[config.mk]
export PLATFORM = ihp-sg13g2
export DESIGN_NAME = mmio_io_hub
export DESIGN_NICKNAME = d
export VERILOG_FILES = /design/src/rtl/mmio_io_pkg.sv /design/src/rtl/io_debounce.sv /design/src/rtl/mmio_io_hub.sv
export SDC_FILE = /design/constraint.sdc
export NUM_CORES = 1
export LEC_CHECK = 0
export ABC_AREA = 0
export BUFFER_PORTS_ARGS = -buffer_cell sg13g2_buf_2
export CORE_UTILIZATION = 50
export DETAILED_ROUTE_END_ITERATION = 7
export PLACE_DENSITY = 0.82
export SYNTH_ARGS = -nofsm -noshare
export SYNTH_HDL_FRONTEND = slang
export SYNTH_SLANG_ARGS = --single-unit
[constraint.sdc]
create_clock -name clock -period 1.5 [get_ports clock]
set_input_delay 0.15 -clock clock [delete_from_list [all_inputs] [get_ports clock]]
set_output_delay 0.15 -clock clock [all_outputs]
set_load 0.03 [all_outputs]
[src/rtl/mmio_io_pkg.sv]
// mmio_io_pkg: shared address-map constants and helpers for mmio_io_hub.
//   REGION_BIT      : addr bit selecting input (0) or output (1) region
//   IDX_HI/IDX_LO   : channel index field within addr
//   STATUS_IDX      : input-region index decoded as the sticky status register
//   clog2()         : ceiling log2, used to size the debounce counter
package mmio_io_pkg;

    localparam int unsigned REGION_BIT = 5;
    localparam int unsigned IDX_HI     = 4;
    localparam int unsigned IDX_LO     = 2;
    localparam logic [2:0]  STATUS_IDX = 3'd7;

    typedef enum logic {
        REG_IN  = 1'b0,
        REG_OUT = 1'b1
    } region_e;

    function automatic int unsigned clog2(input int unsigned v);
        int unsigned r;
        r = 0;
        for (int unsigned i = 0; i < 32; i++) begin
            if ((64'(1) << i) < 64'(v)) r = i + 1;
        end
        return r;
    endfunction

endpackage

[src/rtl/io_debounce.sv]
// io_debounce: one input channel -- 2-flop synchroniser plus optional debounce.
// Optional feature macro: IO_DEBOUNCE_EN (defined = counter-based debounce,
// undefined = debounced value is the synchroniser output).
// Ports:
//   clock, rst : clock, asynchronous active-low reset
//   raw        : raw asynchronous input
//   deb        : debounced value
//   change     : high in the cycle before the edge on which deb changes
module io_debounce
    import mmio_io_pkg::*;
#(
    parameter int unsigned W            = 16,
    parameter int unsigned DEBOUNCE_CYC = 20000
) (
    input  logic         clock,
    input  logic         rst,
    input  logic [W-1:0] raw,
    output logic [W-1:0] deb,
    output logic         change
);

    // sync2 doubles as the "last-sampled" value compared against sync1
    logic [W-1:0] sync1;
    logic [W-1:0] sync2;

    always_ff @(posedge clock or negedge rst) begin
        if (!rst) begin
            sync1 <= '0;
            sync2 <= '0;
        end else begin
            sync1 <= raw;
            sync2 <= sync1;
        end
    end

`ifdef IO_DEBOUNCE_EN
    localparam int unsigned CNT_W =
        (clog2(DEBOUNCE_CYC) > 0) ? clog2(DEBOUNCE_CYC) : 1;
    localparam logic [CNT_W-1:0] CNT_END = CNT_W'(DEBOUNCE_CYC - 1);

    logic [CNT_W-1:0] cnt;
    logic [W-1:0]     deb_q;
    logic             hit;

    assign hit = (sync1 == sync2) && (cnt == CNT_END);

    always_ff @(posedge clock or negedge rst) begin
        if (!rst) begin
            cnt   <= '0;
            deb_q <= '0;
        end else if (sync1 != sync2) begin
            cnt <= '0;
        end else if (cnt == CNT_END) begin
            cnt   <= '0;
            deb_q <= sync2;
        end else if (cnt != '1) begin
            cnt <= cnt + 1'b1;
        end
    end

    assign deb    = deb_q;
    assign change = hit && (deb_q != sync2);
`else
    localparam int unsigned unused_cyc = DEBOUNCE_CYC;

    assign deb    = sync2;
    assign change = (sync1 != sync2);
`endif

endmodule

[src/rtl/mmio_io_hub.sv]
// mmio_io_hub: memory-mapped switch/LED hub with sticky change status and irq.
// Optional feature macro: IO_DEBOUNCE_EN (enables debounce counters in io_debounce).
// Ports:
//   clock, rst        : clock, asynchronous active-low reset
//   io_cs, addr       : window select, byte offset (addr[5] region, addr[4:2] channel)
//   rd_en, wr_en      : read / write strobes (qualified by io_cs)
//   wr_be, wr_data    : byte enables and write data
//   rd_data, rd_valid : registered read data and its one-cycle valid pulse
//   addr_err          : one-cycle pulse after an access to an unmapped channel
//   sw_in             : raw inputs, channel k at [k*IN_W +: IN_W]
//   out_bus           : output registers, channel k at [k*OUT_W +: OUT_W]
//   irq               : OR of all status bits
module mmio_io_hub
    import mmio_io_pkg::*;
#(
    parameter int unsigned DATA_W       = 32,
    parameter int unsigned IN_W         = 16,
    parameter int unsigned OUT_W        = 16,
    parameter int unsigned N_IN         = 2,
    parameter int unsigned N_OUT        = 2,
    parameter int unsigned DEBOUNCE_CYC = 20000
) (
    input  logic                   clock,
    input  logic                   rst,
    input  logic                   io_cs,
    input  logic [5:0]             addr,
    input  logic                   rd_en,
    input  logic                   wr_en,
    input  logic [DATA_W/8-1:0]    wr_be,
    input  logic [DATA_W-1:0]      wr_data,
    output logic [DATA_W-1:0]      rd_data,
    output logic                   rd_valid,
    output logic                   addr_err,
    input  logic [N_IN*IN_W-1:0]   sw_in,
    output logic [N_OUT*OUT_W-1:0] out_bus,
    output logic                   irq
);

    logic [IN_W-1:0]  deb     [N_IN];
    logic [N_IN-1:0]  chg;
    logic [OUT_W-1:0] out_reg [N_OUT];
    logic [N_IN-1:0]  status;
    logic [N_IN-1:0]  clr;
    logic [DATA_W-1:0] lane_mask;
    logic [DATA_W-1:0] rd_val;
    logic              mapped;
    logic              rd_sel;
    logic              wr_sel;
    region_e           region;
    logic [2:0]        idx;
    logic              unused_ok;

    for (genvar k = 0; k < N_IN; k++) begin : g_in
        io_debounce #(
            .W            (IN_W),
            .DEBOUNCE_CYC (DEBOUNCE_CYC)
        ) u_deb (
            .clock  (clock),
            .rst    (rst),
            .raw    (sw_in[k*IN_W +: IN_W]),
            .deb    (deb[k]),
            .change (chg[k])
        );
    end

    for (genvar k = 0; k < N_OUT; k++) begin : g_out
        assign out_bus[k*OUT_W +: OUT_W] = out_reg[k];
    end

    assign rd_sel    = io_cs & rd_en;
    assign wr_sel    = io_cs & wr_en;
    assign region    = region_e'(addr[REGION_BIT]);
    assign idx       = addr[IDX_HI:IDX_LO];
    assign irq       = |status;
    assign unused_ok = ^{addr[1:0], wr_data, lane_mask, wr_be};

    // Status decode comes last so that with N_IN=8 it shadows channel 7
    always_comb begin
        mapped = 1'b0;
        rd_val = '0;
        for (int unsigned k = 0; k < N_OUT; k++) begin
            if (region == REG_OUT && idx == 3'(k)) begin
                mapped = 1'b1;
                rd_val = DATA_W'(out_reg[k]);
            end
        end
        for (int unsigned k = 0; k < N_IN; k++) begin
            if (region == REG_IN && idx == 3'(k)) begin
                mapped = 1'b1;
                rd_val = DATA_W'(deb[k]);
            end
        end
        if (region == REG_IN && idx == STATUS_IDX) begin
            mapped = 1'b1;
            rd_val = DATA_W'(status);
        end
    end

    always_comb begin
        lane_mask = '0;
        for (int unsigned i = 0; i < DATA_W; i++) begin
            lane_mask[i] = wr_be[i/8];
        end
    end

    always_comb begin
        clr = '0;
        if (wr_sel && region == REG_IN && idx == STATUS_IDX && wr_be[0]) begin
            clr = wr_data[N_IN-1:0];
        end
    end

    always_ff @(posedge clock or negedge rst) begin
        if (!rst) begin
            for (int unsigned k = 0; k < N_OUT; k++) out_reg[k] <= '0;
        end else if (wr_sel && region == REG_OUT) begin
            for (int unsigned k = 0; k < N_OUT; k++) begin
                if (idx == 3'(k)) begin
                    out_reg[k] <= (out_reg[k] & ~lane_mask[OUT_W-1:0])
                                | (wr_data[OUT_W-1:0] & lane_mask[OUT_W-1:0]);
                end
            end
        end
    end

    // Set has priority over write-1-to-clear
    always_ff @(posedge clock or negedge rst) begin
        if (!rst) status <= '0;
        else      status <= (status & ~clr) | chg;
    end

    always_ff @(posedge clock or negedge rst) begin
        if (!rst) begin
            rd_data  <= '0;
            rd_valid <= 1'b0;
            addr_err <= 1'b0;
        end else begin
            if (rd_sel) rd_data <= rd_val;
            rd_valid <= rd_sel;
            addr_err <= (rd_sel | wr_sel) & ~mapped;
        end
    end

endmodule

---- Word-level counts from Yosys, hierarchy flattened ----
Index checks and enable logic that the tools add are counted.
storage, ports and cells
  input bits .............................. 79
  output and inout bits ................... 67
  logic and storage cells ................. 53
  register bits after elaboration ......... 132
operators by class
  mux-type cells .......................... 11
  eq/ne operators ......................... 4
  bitwise gates (word level) .............. 15
  reductions and logical operators ........ 13
operators with widths
  kind                                            number
  two-way mux 16 bit                              4
  bitwise AND 16 bit                              3
  two-way mux 32 bit                              1
  inequality test 16 bit                          2
  bitwise OR 16 bit                               2
  NOT 16 bit                                      1
  logical AND 1 bit                               9
  two-way mux 1 bit                               5
  AND reduction 2 bit                             2
  bitwise AND 1 bit                               3
  == test 3 x 1 -> 1 bit (second input constant)  1
  == test 3 bit (second input constant)           1
  zero test 3 bit                                 1
  bitwise AND 2 bit                               1
  two-way mux 2 bit                               1
  NOT 1 bit                                       2
  NOT 2 bit                                       1
  bitwise OR 2 bit                                1
  OR reduction 2 bit                              1
  bitwise OR 1 bit                                1

---- Logic depth before layout (Yosys ltp) ----
  depth after elaboration ................. 9
  depth in mapped cells ................... 7
  mapped depth without buffers ............ 4

---- Cells and area by module ----
Synthesis repeated with hierarchy kept, for this count alone.
unflattened totals
  cell total of the unflattened synthesis .. 325
  area total of the unflattened synthesis .. 8225.3 um2
modules (own cells, without submodules)
  module       instances  cells each  area an instance (um2)  seq. area each (um2)
  mmio_io_hub  1          219         4516.6                  2547.4
  io_debounce  2          53          1854.3                  1567.6

---- Least setup slack after synthesis ----
OpenSTA, ideal clock, no wires.
  path type ............................... in2reg
  start point ............................. in addr[5]
  end point ............................... reg out_reg, in the netlist out_bus[24]
  path buffers ............................ 3
  required time ........................... 1.377 ns
  data arrival time ....................... 0.887 ns
  setup time .............................. 0.123 ns
  slack ................................... 0.491 ns
  cell stages on the path ................. 6
  cells stage by stage .................... buf_2 -> and3_1 -> buf_2 -> and4_1 -> buf_4 -> mux2_1
on the way
  word-level cells in the longest chain between the ends .. 2
RTL lines
  element                         line                source
  start: declaration              mmio_io_hub.sv:26   input logic [5:0] addr,
  logical AND 1 bit               mmio_io_hub.sv:116  end else if (wr_sel && region == REG_OUT) begin
  AND reduction 2 bit (no line)   n/a
  end signal: indexed assignment  mmio_io_hub.sv:119  out_reg[k] <= (out_reg[k] & ~lane_mask[OUT_W-1:0])
  end: declaration                mmio_io_hub.sv:41   logic [OUT_W-1:0] out_reg [N_OUT];
Every way passes these cells.
A chain may end at the register's enable or synchronous reset.

---- Worst setup path after layout ----
  start point ............................. in io_cs
  end point ............................... reg out_reg, in the netlist out_bus[18]
on the way
  word-level cells in the longest chain between the ends .. 3
RTL lines
  element                        line                source
  start: declaration             mmio_io_hub.sv:25   input logic io_cs,
  bitwise AND 1 bit              mmio_io_hub.sv:71   assign wr_sel = io_cs & wr_en;
  logical AND 1 bit              mmio_io_hub.sv:116
  AND reduction 2 bit (no line)  n/a
Every way passes these cells.

==> run metrics <==
initial drt markers 183; clock latency reported for the late side of the worst-skew pair 0.42 ns; CP endpoint kind flop; clock tree buffer depth 3; Worst Setup Start Kind primary input; DRT Metal2 WL 9890 µm; CTS buffer count 49; Tightest Pin Transition 0.289 ns; peak supply drop 13.2 mV; failing checks max-fanout violations; Port Buf Inserts 109; minimum clock period 0.994 ns; Via-to-Cell Ratio 5.99; Initial Util 51.0%; Crit-path slowest cell dlygate4sd3_1; post-CTS sizing 0; final max-slew violation count 0; Fmax 1010 MHz; Die Y 162 µm; Crit path required time 1.80 ns; total wire length 17700 µm; number of antenna diodes 0; FP Rows 33; max_cap viols 0; WL Metal3 7040 µm; r2r worst-path depth 4; Tcrit/Tclk final 66.3%; Yosys top cell area share 70.5%; worst r2r src g_in[1].u_deb.deb[9]$_DFF_PN0_; Setup Crit Path Kind primary input to flop; Critical Path Fanout Max 8; CP Buf/Inv Count 2; H-tree depth 5; status complete, but fails checks; Post-CTS Setup Bufs 0; DRC viols 0; vias in the first global route 3570; die width 162 µm; Well Taps 0; Worst R2R End status[1]$_DFF_PN0_; Synth cell types 24; layout cell share with drive strength beyond 1 29.0%; Top-Level Pins 146; Sink Count 116; setup tns final 0 ns; Levels on crit path 5; router iterations before antenna repair 4; full die area 26200 µm²; unrepaired setup endpoints after global routing false; PD cells 714 nW/µm²; HPWL Detailed 13200 µm; R2R setup slack 0.52 ns; synthesized area per cell 25.4 µm²; HP Class primary input to flop; Clock Skew 0.00747 ns; # setup viols final 0; Final Hold Fails 0; crit path from io_cs; DR WL Metal4 765 µm; GRT Resource Usage Total 9.27%; initial antenna violation count 0; largest net degree at the start of global routing 17; nets 625; Seq/Total Area, Yosys 70.5%; Seq cells post-synth 116; TritonCTS clock tree built; Tot Pwr 0.00778 W; Vias 3331; Clock transition at path regs 0.04 ns; RD Place Congestion 0.501; Lkg Pwr 403 nW; GRT overflow 0; Slew headroom 88.5%; end point of the critical path out_bus[18]$_DFFE_PN0P_; Yosys top cell by area dfrbpq_1; first-pass GRT wire length 26700 µm; CTS Hold Bufs 50; Final ANT Viol Nets 0; Largest stage delay, worst path 0.35 ns; worst path cell trace dlygate4sd3_1 -> buf_2 -> and3_1 -> and2_1 -> mux2_1; Fill cells 662; Post-Syn Area 8060 µm²; area delta synth->final 35.2%; clock root buffer buf_4; critical path arrival 1.29 ns; pins over their fanout limit 1; WL/cell 31.9 µm; largest cells by area after synthesis dfrbpq_1, mux2_1, xnor2_1; Syn Inst Count 317; Top delay family on crit path simple AND/OR/NAND/NOR gates; Yosys warning total 1; core area 15800 µm²
[flip-flops by register name, summed over array words and instances (netlist names)]
signal / flops
g_in.u_deb.deb: 32
g_in.u_deb.sync1: 32
out_bus: 32
rd_data: 16
status: 2
addr_err: 1
rd_valid: 1
[cells by family after synthesis]
logic type | share of synthesized area [%]
AO/OA/AOI/OAI | 7.71
XOR/XNOR | 5.76
buffers and inverters | 4.37
flip-flops | 70.5
multiplexers | 7.65
other | 0.0900
AND/OR/NAND/NOR | 3.94
[final cells by class]
class	instances	area, µm²	area share (%)
Clock buffer	49	856	7.85
Clock inverter	12	65.3	0.599
Inverter	20	109	0.998
Multi-Input combinational cell	150	2020	18.5
Sequential cell	116	5680	52.1
Tie cell	16	116	1.06
Timing Repair Buffer	193	2050	18.8
[how the worst min path moves through the flow]
stage	slack [ns]	endpoint	cells after the start	from
final	0.02	status[1]$_DFF_PN0_	4	addr[3]
after global routing	0.004	rd_data[1]$_DFFE_PN0P_	3	addr[2]
after CTS	0.01	status[1]$_DFF_PN0_	4	addr[3]
after detailed placement	0.21	g_in[1].u_deb.deb[12]$_DFF_PN0_	0	g_in[1].u_deb.sync1[12]$_DFF_PN0_
after global placement	0.20	g_in[1].u_deb.deb[2]$_DFF_PN0_	0	g_in[1].u_deb.sync1[2]$_DFF_PN0_
after floorplan	0.18	g_in[0].u_deb.sync1[0]$_DFF_PN0_	0	sw_in[0]
[layout by cell type (no fill, tap or decap), drive strengths merged]
cell type / synthesis / layout
a21oi: 2 / 2
a221oi: 16 / 16
a22oi: 30 / 30
and2: 2 / 2
and3: 3 / 3
and4: 1 / 1
buf: 30 / 192
dfrbpq: 116 / 116
dlygate4sd3: 0 / 50
inv: 20 / 32
mux2: 34 / 34
nand2: 6 / 6
nand4: 10 / 10
nor2: 1 / 1
nor2b: 1 / 1
nor3: 3 / 3
nor4: 2 / 2
o21ai: 5 / 5
or2: 2 / 2
tielo: 1 / 16
xnor2: 32 / 32
[metal layers]
layer | vias up | part of all wire (%) | track usage (%)
Metal1 | 1669 | - | -
Metal2 | 1557 | 56 | 25.2
Metal3 | 103 | 40 | 13.0
Metal4 | 2 | 4.3 | 0.328
Metal5 | - | 0.10 | 0
[where the power goes]
group | switching, W | internal [W]
registers | 0.000125 | 0.00441
clock network | 0.000938 | 0.00160
logic | 0.000396 | 0.000314
total | 0.00146 | 0.00632
[cells in the mapped netlist]
cell type and n:
nand2_2 1, nor3_2 1, a221oi_1 16, inv_1 20, and2_1 2, a22oi_1 30, or2_1 2, nor2_1 1
dfrbpq_1 116, xnor2_1 32, and3_1 3, buf_4 2, buf_1 22, tielo 1, a21oi_1 2, nand2_1 5
nor3_1 2, mux2_1 34, buf_2 6, nand4_1 10, and4_1 1, o21ai_1 5, nor4_1 2, nor2b_1 1
[worst register-to-register path, stage by stage, from the launching register on]
cell      delay (ns)
dfrbpq_1        0.21
xnor2_1         0.15
nand4_1         0.16
nor4_1          0.25
nand2_1         0.09
[metrics by stage]
stage               hold slack (ns)  instance area [µm²]  setup WS, ns  instances  utilization, %
finish                       0.0245                10900         0.506        556            69.0
global route                0.00437                10900         0.410        556            69.0
CTS                          0.0103                10900         0.486        556            69.0
detailed placement            0.206                 9170         0.236        445            58.0
global placement              0.205                 9170         0.279        445            58.0
floorplan                     0.182                 8170         0.491        332               -
Power figures use the tool's default switching activity.
